File: config.mk
export PLATFORM = asap7
export DESIGN_NAME = bpm_link_arbiter
export DESIGN_NICKNAME = d
export VERILOG_FILES = /design/src/rtl/bpm_link_arbiter.sv
export SDC_FILE = /design/constraint.sdc
export NUM_CORES = 1
export LEC_CHECK = 0
export BUFFER_PORTS_ARGS = -buffer_cell BUFx4_ASAP7_75t_R
export CAP_MARGIN = 25
export CELL_PAD_IN_SITES_DETAIL_PLACEMENT = 1
export CELL_PAD_IN_SITES_GLOBAL_PLACEMENT = 2
export CORE_ASPECT_RATIO = 0.5
export CORE_MARGIN = 1
export CORE_UTILIZATION = 40
export CORNER = BC
export DETAILED_ROUTE_END_ITERATION = 8
export PLACE_DENSITY_LB_ADDON = 0.1
export SLEW_MARGIN = 10
export SYNTH_ARGS = -nofsm -noshare
export SYNTH_HDL_FRONTEND = slang
export SYNTH_SLANG_ARGS = --single-unit
File: constraint.sdc
# times in ps, capacitances in fF
create_clock -name clk -period 470 [get_ports clk]
set_input_delay 0 -clock clk [delete_from_list [all_inputs] [get_ports clk]]
set_output_delay 0 -clock clk [all_outputs]
set_load 1 [all_outputs]
File: src/rtl/bpm_link_arbiter.sv
// bpm_link_arbiter: merges the CCW/CW BPM Aurora RX streams into one AXI-Stream.
// Each link has a packet FIFO with a speculative write pointer. Only complete,
// well-formed, non-duplicate 5-word packets are committed. The output side
// round-robins whole packets between the two links.
// Optional feature macro: BPM_ARB_DEDUP_EN enables the per-FA-cycle seen-bitmap
// duplicate filter. Without it, every valid packet is forwarded and cnt_dup stays 0.
module bpm_link_arbiter #(
  parameter int          FIFO_AW = 4,
  parameter logic [15:0] MAGIC   = 16'hA5BE,
  parameter int          CNT_W   = 16
) (
  input  logic             clk,
  input  logic             rst,
  input  logic             FAstrobe,
  input  logic [31:0]      ccw_tdata,
  input  logic             ccw_tvalid,
  input  logic             ccw_tlast,
  input  logic [31:0]      cw_tdata,
  input  logic             cw_tvalid,
  input  logic             cw_tlast,
  output logic [31:0]      out_tdata,
  output logic             out_tvalid,
  output logic             out_tlast,
  input  logic             out_tready,
  output logic             out_src,
  output logic [CNT_W-1:0] cnt_fwd,
  output logic [CNT_W-1:0] cnt_dup,
  output logic [CNT_W-1:0] cnt_err
);
  localparam int DEPTH = 1 << FIFO_AW;
  localparam int PW    = FIFO_AW + 1;
  typedef logic [PW-1:0] ptr_t;
  typedef enum logic [1:0] {W_IDLE, W_ACCEPT, W_DISCARD} wr_state_t;
  typedef enum logic {RD_ARB, RD_SEND} rd_state_t;

  function automatic logic [CNT_W-1:0] sat_add(input logic [CNT_W-1:0] a, input logic [1:0] b);
    logic [CNT_W:0] s;
    s = {1'b0, a} + {{(CNT_W-1){1'b0}}, b};
    return s[CNT_W] ? {CNT_W{1'b1}} : s[CNT_W-1:0];
  endfunction

  // Link 0 = CCW, link 1 = CW
  logic [1:0][31:0] in_data;
  logic [1:0]       in_vld, in_last;
  assign in_data = {cw_tdata, ccw_tdata};
  assign in_vld  = {cw_tvalid, ccw_tvalid};
  assign in_last = {cw_tlast, ccw_tlast};

  logic [31:0] mem_q [2][DEPTH];
  wr_state_t   wst_q [2], wst_d [2];
  logic [2:0]  bcnt_q [2], bcnt_d [2];
  ptr_t        spec_q [2], spec_d [2], cmt_q [2], cmt_d [2], rd_q [2], rd_d [2];
  ptr_t        start_q [2], start_d [2], pend_end_q [2], pend_end_d [2];
  ptr_t        pcnt_q [2], pcnt_d [2], base [2], free [2];
  logic [8:0]  idx_q [2], idx_d [2], pidx_q [2], pidx_d [2];
  logic [1:0]  pend_q, pend_d, cmt_ok, dup, err, wr_en, avail, dec;
  logic [FIFO_AW-1:0] wr_addr [2];
  logic [31:0] rdata [2];

  rd_state_t   rstate_q, rstate_d;
  logic        gsel_q, gsel_d, prio_q, prio_d, gsel_n, gnt, load_ok;
  logic [2:0]  rbeat_q, rbeat_d;
  logic        otv_q, otv_d, otl_q, otl_d, osrc_q, osrc_d;
  logic [31:0] otd_q, otd_d;
  logic [CNT_W-1:0] cnt_fwd_q, cnt_err_q;

`ifdef BPM_ARB_DEDUP_EN
  logic [511:0] seen_q, seen_d, seen_eff;
  logic         fa_q, fa_rise;
  logic [CNT_W-1:0] cnt_dup_q;
  assign fa_rise = FAstrobe && !fa_q;
  assign cnt_dup = cnt_dup_q;
`else
  logic unused_ok;
  assign unused_ok = ^{FAstrobe, pidx_q[0], pidx_q[1]};
  assign cnt_dup   = '0;
`endif

  // Commit resolution for packets completed last cycle, then per-link write FSMs
  always_comb begin
`ifdef BPM_ARB_DEDUP_EN
    // A new FA cycle wipes the bitmap before this cycle's commits are recorded
    seen_eff  = fa_rise ? '0 : seen_q;
    cmt_ok[0] = pend_q[0] && !seen_eff[pidx_q[0]];
    cmt_ok[1] = pend_q[1] && !seen_eff[pidx_q[1]] && !(cmt_ok[0] && pidx_q[0] == pidx_q[1]);
    dup       = pend_q & ~cmt_ok;
    seen_d    = seen_eff;
    for (int l = 0; l < 2; l++)
      if (cmt_ok[l]) seen_d[pidx_q[l]] = 1'b1;
`else
    cmt_ok = pend_q;
    dup    = '0;
`endif
    err   = '0;
    wr_en = '0;
    for (int l = 0; l < 2; l++) begin
      wst_d[l]      = wst_q[l];
      bcnt_d[l]     = bcnt_q[l];
      cmt_d[l]      = cmt_ok[l] ? pend_end_q[l] : cmt_q[l];
      start_d[l]    = start_q[l];
      idx_d[l]      = idx_q[l];
      pidx_d[l]     = pidx_q[l];
      pend_end_d[l] = pend_end_q[l];
      pend_d[l]     = 1'b0;
      // A rejected duplicate rolls back to the committed pointer; a header
      // arriving in the same cycle is written at the rolled-back location.
      base[l]       = dup[l] ? cmt_q[l] : spec_q[l];
      free[l]       = ptr_t'(DEPTH) - (base[l] - rd_q[l]);
      spec_d[l]     = base[l];
      wr_addr[l]    = spec_q[l][FIFO_AW-1:0];
      case (wst_q[l])
        W_IDLE: if (in_vld[l]) begin
          idx_d[l] = in_data[l][8:0];
          if (in_data[l][31:16] == MAGIC && free[l] >= ptr_t'(5)) begin
            if (in_last[l]) err[l] = 1'b1;
            else begin
              wr_en[l]   = 1'b1;
              wr_addr[l] = base[l][FIFO_AW-1:0];
              spec_d[l]  = base[l] + 1'b1;
              start_d[l] = base[l];
              bcnt_d[l]  = 3'd1;
              wst_d[l]   = W_ACCEPT;
            end
          end else begin
            err[l] = 1'b1;
            if (!in_last[l]) wst_d[l] = W_DISCARD;
          end
        end
        W_ACCEPT: if (in_vld[l]) begin
          wr_en[l]  = 1'b1;
          spec_d[l] = spec_q[l] + 1'b1;
          bcnt_d[l] = bcnt_q[l] + 3'd1;
          if (bcnt_q[l] == 3'd4) begin
            if (in_last[l]) begin
              pend_d[l]     = 1'b1;
              pidx_d[l]     = idx_q[l];
              pend_end_d[l] = spec_q[l] + 1'b1;
              wst_d[l]      = W_IDLE;
            end else begin
              err[l]    = 1'b1;
              spec_d[l] = start_q[l];
              wst_d[l]  = W_DISCARD;
            end
          end else if (in_last[l]) begin
            err[l]    = 1'b1;
            spec_d[l] = start_q[l];
            wst_d[l]  = W_IDLE;
          end
        end
        W_DISCARD: if (in_vld[l] && in_last[l]) wst_d[l] = W_IDLE;
        default: wst_d[l] = W_IDLE;
      endcase
    end
  end

  // Committed packets visible to the arbiter include this cycle's commits
  always_comb begin
    for (int l = 0; l < 2; l++) begin
      rdata[l]  = mem_q[l][rd_q[l][FIFO_AW-1:0]];
      avail[l]  = (pcnt_q[l] != '0) || cmt_ok[l];
      dec[l]    = gnt && (gsel_n == 1'(l));
      pcnt_d[l] = pcnt_q[l] + ptr_t'(cmt_ok[l]) - ptr_t'(dec[l]);
    end
  end

  // Read side: packet-granular round-robin feeding a registered AXI output stage
  always_comb begin
    rstate_d = rstate_q;
    gsel_d   = gsel_q;
    prio_d   = prio_q;
    rbeat_d  = rbeat_q;
    otv_d    = otv_q;
    otl_d    = otl_q;
    otd_d    = otd_q;
    osrc_d   = osrc_q;
    gnt      = 1'b0;
    gsel_n   = prio_q;
    for (int l = 0; l < 2; l++) rd_d[l] = rd_q[l];
    load_ok  = !otv_q || out_tready;
    if (otv_q && out_tready) begin
      otv_d = 1'b0;
      otl_d = 1'b0;
    end
    case (rstate_q)
      RD_ARB: if (load_ok && (avail[0] || avail[1])) begin
        gsel_n         = (avail[0] && avail[1]) ? prio_q : avail[1];
        gnt            = 1'b1;
        gsel_d         = gsel_n;
        prio_d         = ~gsel_n;
        rbeat_d        = 3'd1;
        rstate_d       = RD_SEND;
        otv_d          = 1'b1;
        otl_d          = 1'b0;
        otd_d          = rdata[gsel_n];
        osrc_d         = gsel_n;
        rd_d[gsel_n]   = rd_q[gsel_n] + 1'b1;
      end
      RD_SEND: if (load_ok) begin
        otv_d          = 1'b1;
        otl_d          = (rbeat_q == 3'd4);
        otd_d          = rdata[gsel_q];
        rd_d[gsel_q]   = rd_q[gsel_q] + 1'b1;
        rbeat_d        = rbeat_q + 3'd1;
        if (rbeat_q == 3'd4) rstate_d = RD_ARB;
      end
      default: rstate_d = RD_ARB;
    endcase
  end

  // FIFO storage; emptiness is tracked by the pointers so no reset is needed
  always_ff @(posedge clk) begin
    for (int l = 0; l < 2; l++)
      if (wr_en[l]) mem_q[l][wr_addr[l]] <= in_data[l];
  end

  // State, pointers, output stage and counters
  always_ff @(posedge clk) begin
    if (rst) begin
      for (int l = 0; l < 2; l++) begin
        wst_q[l] <= W_IDLE;     bcnt_q[l] <= '0;      spec_q[l] <= '0;
        cmt_q[l] <= '0;         rd_q[l] <= '0;        start_q[l] <= '0;
        pend_end_q[l] <= '0;    pcnt_q[l] <= '0;      idx_q[l] <= '0;
        pidx_q[l] <= '0;
      end
      pend_q    <= '0;
      rstate_q  <= RD_ARB;
      gsel_q    <= 1'b0;
      prio_q    <= 1'b0;
      rbeat_q   <= '0;
      otv_q     <= 1'b0;
      otl_q     <= 1'b0;
      otd_q     <= '0;
      osrc_q    <= 1'b0;
      cnt_fwd_q <= '0;
      cnt_err_q <= '0;
    end else begin
      for (int l = 0; l < 2; l++) begin
        wst_q[l] <= wst_d[l];   bcnt_q[l] <= bcnt_d[l]; spec_q[l] <= spec_d[l];
        cmt_q[l] <= cmt_d[l];   rd_q[l] <= rd_d[l];     start_q[l] <= start_d[l];
        pend_end_q[l] <= pend_end_d[l];  pcnt_q[l] <= pcnt_d[l];
        idx_q[l] <= idx_d[l];   pidx_q[l] <= pidx_d[l];
      end
      pend_q    <= pend_d;
      rstate_q  <= rstate_d;
      gsel_q    <= gsel_d;
      prio_q    <= prio_d;
      rbeat_q   <= rbeat_d;
      otv_q     <= otv_d;
      otl_q     <= otl_d;
      otd_q     <= otd_d;
      osrc_q    <= osrc_d;
      cnt_err_q <= sat_add(cnt_err_q, {1'b0, err[0]} + {1'b0, err[1]});
      if (otv_q && out_tready && otl_q) cnt_fwd_q <= sat_add(cnt_fwd_q, 2'd1);
    end
  end

`ifdef BPM_ARB_DEDUP_EN
  // Seen bitmap, FA edge history and duplicate counter
  always_ff @(posedge clk) begin
    if (rst) begin
      seen_q    <= '0;
      fa_q      <= 1'b0;
      cnt_dup_q <= '0;
    end else begin
      seen_q    <= seen_d;
      fa_q      <= FAstrobe;
      cnt_dup_q <= sat_add(cnt_dup_q, {1'b0, dup[0]} + {1'b0, dup[1]});
    end
  end
`endif

  assign out_tdata  = otd_q;
  assign out_tvalid = otv_q;
  assign out_tlast  = otl_q;
  assign out_src    = osrc_q;
  assign cnt_fwd    = cnt_fwd_q;
  assign cnt_err    = cnt_err_q;
endmodule
-- After elaboration in Yosys (flattened, before gate mapping)
Memory sizes are Yosys's and may differ from the RTL's. A register that Yosys moved wholly into a read port is not among the register bits.
Index checks and enable logic that the tools add are counted.
- register bits after elaboration: 74
- memory bits (read-only): 0
- word-level logic and storage cells: 259
- memory bits (writable): 1074
- memories kept: 7
- input port bits: 72
- latch bits: 0
- memories (memory ; words ; bits a word ; read ports ; clocked after memory_dff ; write ports ; line ; source):
    mem_q ; 2 ; 512 ; 2 ; 0 ; 2 ; 49 ; logic [31:0] mem_q [2][DEPTH];
    pcnt_q ; 2 ; 5 ; 2 ; 0 ; 2 ; 54 ; ptr_t pcnt_q [2], pcnt_d [2], base [2], free [2];
    rd_q ; 2 ; 5 ; 4 ; 1 ; 2 ; 52 ; ptr_t spec_q [2], spec_d [2], cmt_q [2], cmt_d [2], rd_q [2], rd_d [2];
    spec_q ; 2 ; 5 ; 2 ; 0 ; 2 ; 52 ;
    start_q ; 2 ; 5 ; 2 ; 0 ; 2 ; 53 ; ptr_t start_q [2], start_d [2], pend_end_q [2], pend_end_d [2];
    bcnt_q ; 2 ; 3 ; 2 ; 0 ; 2 ; 51 ; logic [2:0] bcnt_q [2], bcnt_d [2];
    1 more memories ; - ; - ; - ; - ; - ; - ;
- order comparisons: 12
- $add $sub $neg: 18
- divide/modulo/power cells: 0
- multiplexer cells: 146
- bitwise logic cells: 27
- equal/unequal tests: 11
- reduce and logical (&&, ||, !) cells: 27
- shifts and indexed selects: 0
- $mul: 0
- operator list (kind ; count):
    2-to-1 mux 512 bit ; 2
    2-to-1 mux 32 bit ; 14
    binary-select mux 32 bit (select 4 bit) ; 2
    demux 32 bit (select 4 bit) ; 2
    2-to-1 mux 5 bit ; 32
    case mux 32 bit (2 select lines) ; 1
    2-to-1 mux 2 bit ; 20
    2-to-1 mux 1 bit ; 38
    2-to-1 mux 3 bit ; 12
    equality test 16 bit, second input constant ; 2
    2-to-1 mux 16 bit ; 2
    adder 5 x 1 -> 5 bit, second input constant ; 4
    bitwise mux 10 bit ; 2
    >= comparator 5 bit, second input constant ; 4
    2-to-1 mux 10 bit ; 2
    NOT 4 -> 5 bit ; 4
    case mux 10 bit (2 select lines) ; 1
    case mux 5 bit (2 select lines) ; 2
    case mux 3 bit (2 select lines) ; 3
    adder 16 x 1 -> 17 bit, second input constant ; 1
    adder 16 x 2 -> 17 bit ; 1
    logical AND 1 bit ; 14
    case mux 1 bit (2 select lines) ; 7
    OR 1 bit ; 12
    other kinds (25) ; 57

-- Logic depth before layout (Yosys ltp)
Gate-level depths: netlist (run 1).
An unclocked memory read counts as a cell.
- depth after elaboration: 14
- depth in mapped cells: 16
- gate-level depth less buffers: 15

-- Worst setup path before layout (run 1)
OpenSTA, ideal clock, no wires.
- path type: register to register
- start point: memory spec_q[0][3] in the netlist's numbering
- end point: register cnt_err_q[0], in the netlist cnt_err[0]
- period minus slack after synthesis: 432.1 ps
- path slack: 37.9 ps
- setup time: 14.0 ps
- buffers on the path: 2
- data arrival time: 418.2 ps
- stages on the path, launching flop included: 17
- cell sequence: DFFHQNx1 -> BUFx2 -> XOR2x2 -> AOI211x1 -> AO32x1 -> AND2x2 -> OR3x1 -> OR3x1 -> AND4x1 -> FAx1 -> OR5x1 -> OR3x1 -> OR3x1 -> OR4x1 -> OR2x2 -> BUFx2 -> AOI21x1
- RTL lines (item ; line ; source):
    start, declared ; 52 ;
    end signal, assigned ; 252 ; cnt_err_q <= sat_add(cnt_err_q, {1'b0, err[0]} + {1'b0, err[1]});
    end, declared ; 65 ; logic [CNT_W-1:0] cnt_fwd_q, cnt_err_q;

==> reports/results.env, run 1 <==
OUTCOME='complete, but fails checks'
FAILING_CHECKS='slew limit, setup timing'
MEAN_INSTANCE_SIZE_IN_THE_SYNTHESIZED_NETLIST_UM2=0.123
CTS.REPORTEDPATHS.CLKPINSLEW_PS=17
CRIT_PATH_END_KIND='flop'
COUNT_OF_UNIQUE_LIBRARY_CELLS_INSTANTIATED_BY_YOSYS=38
SYNTH.YOSYS.WARNINGS=1
SYNTH-SEQ-CELLS=1149
GP_CONGESTION=0.565
WORST-ENDPOINT-REQUIRED_PS=540
DRT_DRC_VIOLATIONS_LEFT=0
FINAL_MAX_SLEW_VIOL_COUNT=30
SYNTH.AREA.TOP_CELLS='DFFHQNx1_ASAP7_75t_R (40%), OA211x2_ASAP7_75t_R (15%), AO21x1_ASAP7_75t_R (7.9%)'
PIN_COUNT_OF_THE_BIGGEST_NET_ENTERING_GLOBAL_ROUTING=164
INSERTION_DELAY_PS=80
ROWS=119
MAX_CAP_CHECK_VIOLATION_COUNT=0
CLOCK.FMAX_GHz=2.10
GRT_SETUP_UNREPAIRED='no'
CORE_MM2=0.00208
DIE_H_UM=34.4
GRT_PASS1_VIAS=59900
DETAIL_ROUTE.WIRELENGTH.M2_MM=10.9
POSTLAYOUTSETUPSLACKWORST_PS=-6.98
CP_MAX_FO=120
LAYOUT_MIN_CYCLE_TIME_PS=477
TOTAL_WIRE_LENGTH_MM=26.8
FINISH.INSTANCE_AREA_UM2=894
PORT_BUFFERS=137
PWR_DENSITY_CELL_mW_PER_MM2=12900
AREA_FRACTION_OF_THE_DOMINANT_CELL_TYPE_AFTER_SYNTHESIS_PCT=39.8
GRT_PASS1_WL_MM=37.9
PLACEMENT.CELL_AREA_UM2=828
DRT_ITER0_DRC=1740
FINAL_LAYOUT_SIZE_SUFFIX_GT1_SHARE_PCT=30.0
ANT_NETS=0
PIN_COUNT=155
CLOCKBUFFERDEPTH=3
WL_M4_MM=2.26
VIAS_PER_CELL=9.09
CLOCK_BUFFERS_CREATED_BY_TRITONCTS=55
CTSHTREEMAXLEVEL=2
MAXSLEWHEADROOM_PCT=-4.29
ANTENNA_CELLS_INSERTED=0
SYN_TO_FINAL_GROWTH_PCT=6.27
SYNTHDOMINANTAREACELLTYPE='DFFHQNx1_ASAP7_75t_R'
DR_TOTAL_VIAS=66700
SETUP_TNS_PS=-6.98
SYNTH.CELL_AREA_UM2=841
INITIAL_UTILIZATION_PCT=40.4
WORSTSETUPSTARTPOINTTYPE='flop'
CTS.ROOT.BUFFER_CELL='BUFx16f_ASAP7_75t_R'
FIN_HOLD_WS_PS=16.0
FINALSETUPVIOLCOUNT=1
FIRSTDRTPASSITERS=4
P_LEAK_nW=652
DIE_W_UM=66.8
CRITICAL_PATH_ARRIVAL_PS=547
SYN_INST=6822
IR_DROP_uV=5450
TRITONCTS='done'
GLOBALROUTETOTALUTIL_PCT=13.4
FINISH.NET_COUNT=7011
DETAIL_ROUTE.WL_PER_CELL_UM=3.66
FINCLKSKEW_PS=10.4
N_FILL_CELL=12800
M3_WIRELENGTH_MM=13.3
FIN_UTIL_PCT=42.9
SYNTH_SEQUENTIAL_AREA_RATIO_PCT=39.8
GLOBAL_ROUTE_OVERFLOW=0
HOLD_VIOLATIONS=0
DIEAREA_MM2=0.00230
SETUP.WORST_PATH.CLASS='reg -> reg'
DETAILED_PLACE_HPWL_MM=14.6
KIND_OF_PATH_BEHIND_THE_TIGHTEST_HOLD_CHECK='in -> reg'
FINAL_CRITICAL_PATH_SHARE_OF_THE_CLOCK_PERIOD_PCT=101
CLOCK_SINKS=1149
MAX_SLEW.WORST_PIN.SLEW_PS=334
==> through the flow <==
step | cells | worst slack [ps] | power [W]
floorplan | 6837 | 37.9 | 0.00750
global placement | 6780 | 23.7 | 0.00821
detailed placement | 6780 | 21.2 | 0.00823
CTS | 7333 | 12.6 | 0.0115
global route | 7336 | 0.738 | 0.0118
finish | 7336 | -6.98 | 0.0115
==> cells by family (layout without fill, tap and decap cells) <==
family                     Yosys count  count (layout)  share of synthesized area [%]
and+or+nand+nor                   1626            1626                           17.1
AOI/OAI and AO/OA                 2433            2433                           31.4
adders and majority gates            3               3                         0.0728
DFF                               1149            1149                           39.8
other                                1              16                        0.00520
buffers and inverters             1566            1706                           10.8
xor gates and xnor gates            44              44                          0.839
==> registers in the layout (all words and copies together) (netlist names), named ones only <==
register    cells
mem_q        1024
wst_q           4
rbeat_q         3
cmt_ok          2
pcnt_q         10
prio_q          1
out_tvalid      1
rd_q           10
spec_q         10
cnt_err        16
bcnt_q          6
out_src         1
rstate_q        1
out_tlast       1
out_tdata      32
cnt_fwd        16
start_q        10
==> where the power goes <==
part	switching (W)	total, W	internal [W]
registers	0.0000964	0.00395	0.00386
clock network	0.00137	0.00331	0.00194
logic	0.00213	0.00428	0.00214
total	0.00360	0.0115	0.00793
==> layout make-up <==
type                            count  area, um^2  share of cell area [%]
Clock buffer                       94        30.7                    3.44
Inverter                          873        38.2                    4.28
Clock inverter                      4       0.612                  0.0685
Tie cell                           16       0.700                  0.0783
Multi-Input combinational cell   4106         415                    46.4
Timing Repair Buffer              735        62.9                    7.04
Tap cell                          359        10.5                    1.17
Sequential cell                  1149         335                    37.5
==> cell usage after synthesis <==
cell and n:
AND2x2_ASAP7_75t_R 57, AND3x1_ASAP7_75t_R 517, AND4x1_ASAP7_75t_R 10, AND5x1_ASAP7_75t_R 2, AO21x1_ASAP7_75t_R 761, AO221x1_ASAP7_75t_R 3
AO22x1_ASAP7_75t_R 10, AO32x1_ASAP7_75t_R 16, AO33x2_ASAP7_75t_R 1, AOI211x1_ASAP7_75t_R 7, AOI21x1_ASAP7_75t_R 467, AOI221x1_ASAP7_75t_R 1
AOI22x1_ASAP7_75t_R 1, BUFx2_ASAP7_75t_R 610, BUFx3_ASAP7_75t_R 54, BUFx4f_ASAP7_75t_R 17, BUFx6f_ASAP7_75t_R 12, DFFHQNx1_ASAP7_75t_R 1149
FAx1_ASAP7_75t_R 3, INVx1_ASAP7_75t_R 873, NAND2x1_ASAP7_75t_R 570, NAND3x1_ASAP7_75t_R 5, NOR2x1_ASAP7_75t_R 127, NOR2x2_ASAP7_75t_R 1
NOR3x1_ASAP7_75t_R 1, OA211x2_ASAP7_75t_R 1050, OA21x2_ASAP7_75t_R 50, OA222x2_ASAP7_75t_R 32, OA31x2_ASAP7_75t_R 1, OAI21x1_ASAP7_75t_R 32
OAI22x1_ASAP7_75t_R 1, OR2x2_ASAP7_75t_R 15, OR3x1_ASAP7_75t_R 297, OR4x1_ASAP7_75t_R 17, OR5x1_ASAP7_75t_R 7, TIELOx1_ASAP7_75t_R 1
XNOR2x2_ASAP7_75t_R 34, XOR2x2_ASAP7_75t_R 10
==> path summary, 6_finish.rpt <==
kind	from	to	slack, ps	cells past startpoint
max reg2reg	rd_q[0][0]	out_tdata[4]	-7	9
min reg2reg	bcnt_q[0][2]	bcnt_q[0][2]	36	1
max	rd_q[0][0]	out_tdata[4]	-7	9
min	ccw_tdata[12]	mem_q[0][12]	16	7
==> critical path, cell delays in order (launching register included) <==
cell                  delay, ps
DFFHQNx3_ASAP7_75t_R         57
BUFx6f_ASAP7_75t_R           26
BUFx16f_ASAP7_75t_R          30
BUFx10_ASAP7_75t_R           60
OA211x2_ASAP7_75t_R          67
OR3x1_ASAP7_75t_R            21
AND3x1_ASAP7_75t_R           17
NOR2x1_ASAP7_75t_R           17
OA222x2_ASAP7_75t_R          29
NOR2x1_ASAP7_75t_R            8
==> cell usage in the layout, fill, tap and decap left out, drive strengths merged, types with 2 or more instances in the layout <==
cell | netlist | final
AND2 | 57 | 57
AND3 | 517 | 517
AND4 | 10 | 10
AND5 | 2 | 2
AO21 | 761 | 761
AO22 | 10 | 10
AO221 | 3 | 3
AO32 | 16 | 16
AOI21 | 467 | 467
AOI211 | 7 | 7
BUF | 693 | 829
DFFHQN | 1149 | 1149
FA | 3 | 3
INV | 873 | 876
NAND2 | 570 | 570
NAND3 | 5 | 5
NOR2 | 128 | 128
OA21 | 50 | 50
OA211 | 1050 | 1050
OA222 | 32 | 32
OAI21 | 32 | 32
OR2 | 15 | 15
OR3 | 297 | 297
OR4 | 17 | 17
OR5 | 7 | 7
TIELO | 1 | 16
XNOR2 | 34 | 34
XOR2 | 10 | 10
==> repair_timing <==
| item | in CTS | in global routing |
|---|---|---|
| hold endpoints to repair | 1098 | 0 |
| resized for setup | 0 | 3 |
| setup buffers | 0 | 0 |
| endpoints found under the setup margin | 0 | 2 |
| hold buffers | 455 | 0 |
==> routing by layer <==
layer / part of all wire (%) / vias up / global-route usage (%)
M1: - / 23700 / -
M2: 40 / 39000 / 32.1
M3: 49 / 3621 / 28.6
M4: 8.4 / 380 / 2.63
M5: 1.6 / 2 / 1.44
M6: 0.0075 / 0 / 0
M7: 0 / - / 0
No activity file was read; power rests on OpenSTA's default activity.
==> inputs of run 2 (changes only) <==
CORE_ASPECT_RATIO = 0.9   (was 0.5)
CORE_UTILIZATION = 28   (was 40)
==> reports/results.env, run 2 (synthesized netlist as in run 1, its figures left out) <==
OUTCOME='complete, no violations'
PWR_DENSITY_CELL_mW_PER_MM2=13400  # +3.6%
DIEAREA_MM2=0.00323  # +40%
DRT_DRC_VIOLATIONS_LEFT=0  # unchanged
FINAL_COMMON_CELL='DFFHQNx1_ASAP7_75t_R'
PORT_BUFFERS=137  # unchanged
INITIAL_UTILIZATION_PCT=28.1  # -12 points
FINCLKSKEW_PS=12.7  # +2.32 ps
SETUP.WORST_PATH.CLASS='reg -> reg'
WORSTSETUPSTARTPOINTTYPE='flop'
TOTAL_WIRE_LENGTH_MM=30.9  # +15%
CORE_MM2=0.00299  # +44%
PIN_COUNT=155  # unchanged
SW_FRAC_OF_TOTAL_PCT=30.6  # -0.66 points
ROWS=192  # +61%
TIMING.HOLD.WORST_PATH_DEPTH=5  # -2
IR_DROP_uV=5450  # about the same
PIN_COUNT_OF_THE_BIGGEST_NET_ENTERING_GLOBAL_ROUTING=113  # -31%
GLOBAL_ROUTE_OVERFLOW=0  # unchanged
POST-CTS-SETUP-BUFFER-COUNT=0  # unchanged
POWER_FRAC_CLOCK_PCT=32.6  # +3.9 points
WORST-R2R-CELL-COUNT=9  # unchanged
POWER_FRAC_COMB_PCT=35.0  # -2.1 points
CRITICAL_PATH_ARRIVAL_PS=527  # -20 ps
CP_MAX_FO=83  # -31%
N_FILL_CELL=16200  # +26%
CTSHTREEMAXLEVEL=3  # +1
FINISH.INSTANCE_AREA_UM2=916  # +2.5%
P_INT_W=0.00851  # +7.2%
SEQUENTIAL_CELL_AREA_UM2=335  # about the same
FINAL_CRITICAL_PATH_SHARE_OF_THE_CLOCK_PERIOD_PCT=97.3  # -4.2 points
FINALSETUPVIOLCOUNT=0  # -1
CRIT_PATH_END_KIND='flop'
FINAL_MAX_SLEW_VIOL_COUNT=0  # -100%
WORST-ENDPOINT-REQUIRED_PS=540  # about the same
CLOCK.FMAX_GHz=2.19  # +4.3%
CTS.REPORTEDPATHS.CLKPINSLEW_PS=14  # -3 ps
GLOBALROUTETOTALUTIL_PCT=11.0  # -2.4 points
VIAS_PER_CELL=8.78  # -3.5%
P_LEAK_nW=669  # +2.6%
HOLD_VIOLATIONS=0  # unchanged
SYN_TO_FINAL_GROWTH_PCT=8.98
TRITONCTS='done'
ANTENNA_CELLS_INSERTED=0  # unchanged
FINISH.NET_COUNT=7112  # +1.4%
DIE_H_UM=54.0  # +57%
ANT_NETS=0  # unchanged
DRT_ITER0_DRC=1525  # -12%
CLOCK_BUFFERS_CREATED_BY_TRITONCTS=70  # +27%
NUMBER_OF_FLIP_FLOPS_IN_THE_LARGEST_REGISTER=1024  # unchanged
GRT_PASS1_WL_MM=42.0  # +11%
PLACEMENT.CELL_AREA_UM2=839  # +1.3%
GP_CONGESTION=0.545  # -3.5%
CTS.ROOT.BUFFER_CELL='BUFx16f_ASAP7_75t_R'
DR_TOTAL_VIAS=67300  # +0.94%
MAX_CAP_CHECK_VIOLATION_COUNT=0  # unchanged
MAXSLEWHEADROOM_PCT=3.77  # +8.1 points
FIRSTDRTPASSITERS=4  # unchanged
GRT_PASS1_VIAS=57900  # -3.3%
CLOCKBUFFERDEPTH=3  # unchanged
KIND_OF_PATH_BEHIND_THE_TIGHTEST_HOLD_CHECK='in -> reg'
LAYOUT.CELLS.MOST_COMMON_LIST='DFFHQNx1_ASAP7_75t_R (1143), OA211x2_ASAP7_75t_R (1050), INVx1_ASAP7_75t_R (869)'
MULTI_INPUT_COMB_AREA_UM2=415  # about the same
INSERTION_DELAY_PS=89  # +9 ps
MAX_SLEW.WORST_PIN.SLEW_PS=308  # -25.8 ps
GRT_SETUP_UNREPAIRED='no'
P_SW_W=0.00374  # +4.0%
LAYOUT_MIN_CYCLE_TIME_PS=457  # -19.5 ps
SETUP_TNS_PS=0  # +6.98 ps
PWR-SHARE-SEQ_PCT=32.5  # -1.8 points
DIE_W_UM=59.8  # -11%
DETAIL_ROUTE.WL_PER_CELL_UM=4.02  # +10%
DETAILED_PLACE_HPWL_MM=17.1  # +17%
CLOCK_SINKS=1149  # unchanged
FINAL_LAYOUT_SIZE_SUFFIX_GT1_SHARE_PCT=31.2  # +1.1 points
-- run 2: layer usage --
metal	part of all wire (%)	global-route usage [%]	wire [um]	up-vias
M7	0	0	0	-
M3	44	20.8	13700	2868
M4	5.7	1.72	1750	232
M5	1.2	1.06	373	0
M1	-	-	-	23900
M2	49	30.3	15000	40300
M6	0	0	0	0
-- run 2: worst paths after layout --
check / startpoint / to / slack (ps)
hold reg to reg: bcnt_q[0][2] / bcnt_q[0][2] / 35
hold / removal: rst / cnt_fwd[7] / 14
setup / recovery: rd_q[1][0] / out_tdata[12] / 13
setup reg to reg: rd_q[1][0] / out_tdata[12] / 13
-- run 2: per-stage QoR --
step | hold WS [ps] | utilization, % | power, W | cells | setup slack (ps)
2_1_floorplan | 2.76 | - | 0.00750 | 6837 | 37.9
3_3_place_gp | 27.3 | 28.0 | 0.00827 | 7040 | 16.4
3_5_place_dp | 28.0 | 28.0 | 0.00828 | 7040 | 17.5
4_1_cts | 0.000860 | 30.6 | 0.0123 | 7669 | 20.9
5_1_grt | 11.3 | 30.6 | 0.0126 | 7670 | 3.19
6_report | 14.1 | 30.6 | 0.0123 | 7670 | 12.5
-- run 2: power groups by stage --
stage,clock network [W],logic [W],registers [W]
finish,0.00399,0.00428,0.00398
global route,0.00415,0.00447,0.00398
CTS,0.00404,0.00426,0.00398
detailed placement,0,0.00417,0.00411
global placement,0,0.00417,0.00411
floorplan,0,0.00346,0.00405
-- run 2: layout make-up --
cell class | count | area share, %
Inverter | 873 | 4.17
Clock inverter | 15 | 0.183
Sequential cell | 1149 | 36.6
Multi-Input combinational cell | 4106 | 45.3
Clock buffer | 112 | 4.25
Tie cell | 16 | 0.0764
Tap cell | 578 | 1.84
Timing Repair Buffer | 821 | 7.64
-- run 2: worst max-delay path, stage by stage, from the launching register on --
cell and delay, ps:
DFFHQNx3_ASAP7_75t_R 62, BUFx3_ASAP7_75t_R 37, BUFx6f_ASAP7_75t_R 46, NAND2x1_ASAP7_75t_R 43, OA211x2_ASAP7_75t_R 26, OR3x1_ASAP7_75t_R 14
AND3x1_ASAP7_75t_R 19, NOR2x1_ASAP7_75t_R 12, OA222x2_ASAP7_75t_R 27, NOR2x1_ASAP7_75t_R 8
-- run 2: repair_timing --
action                    in CTS  in global routing
hold buffers                 502                  0
hold endpoints to repair    1106                  0
resized for setup              0                  0
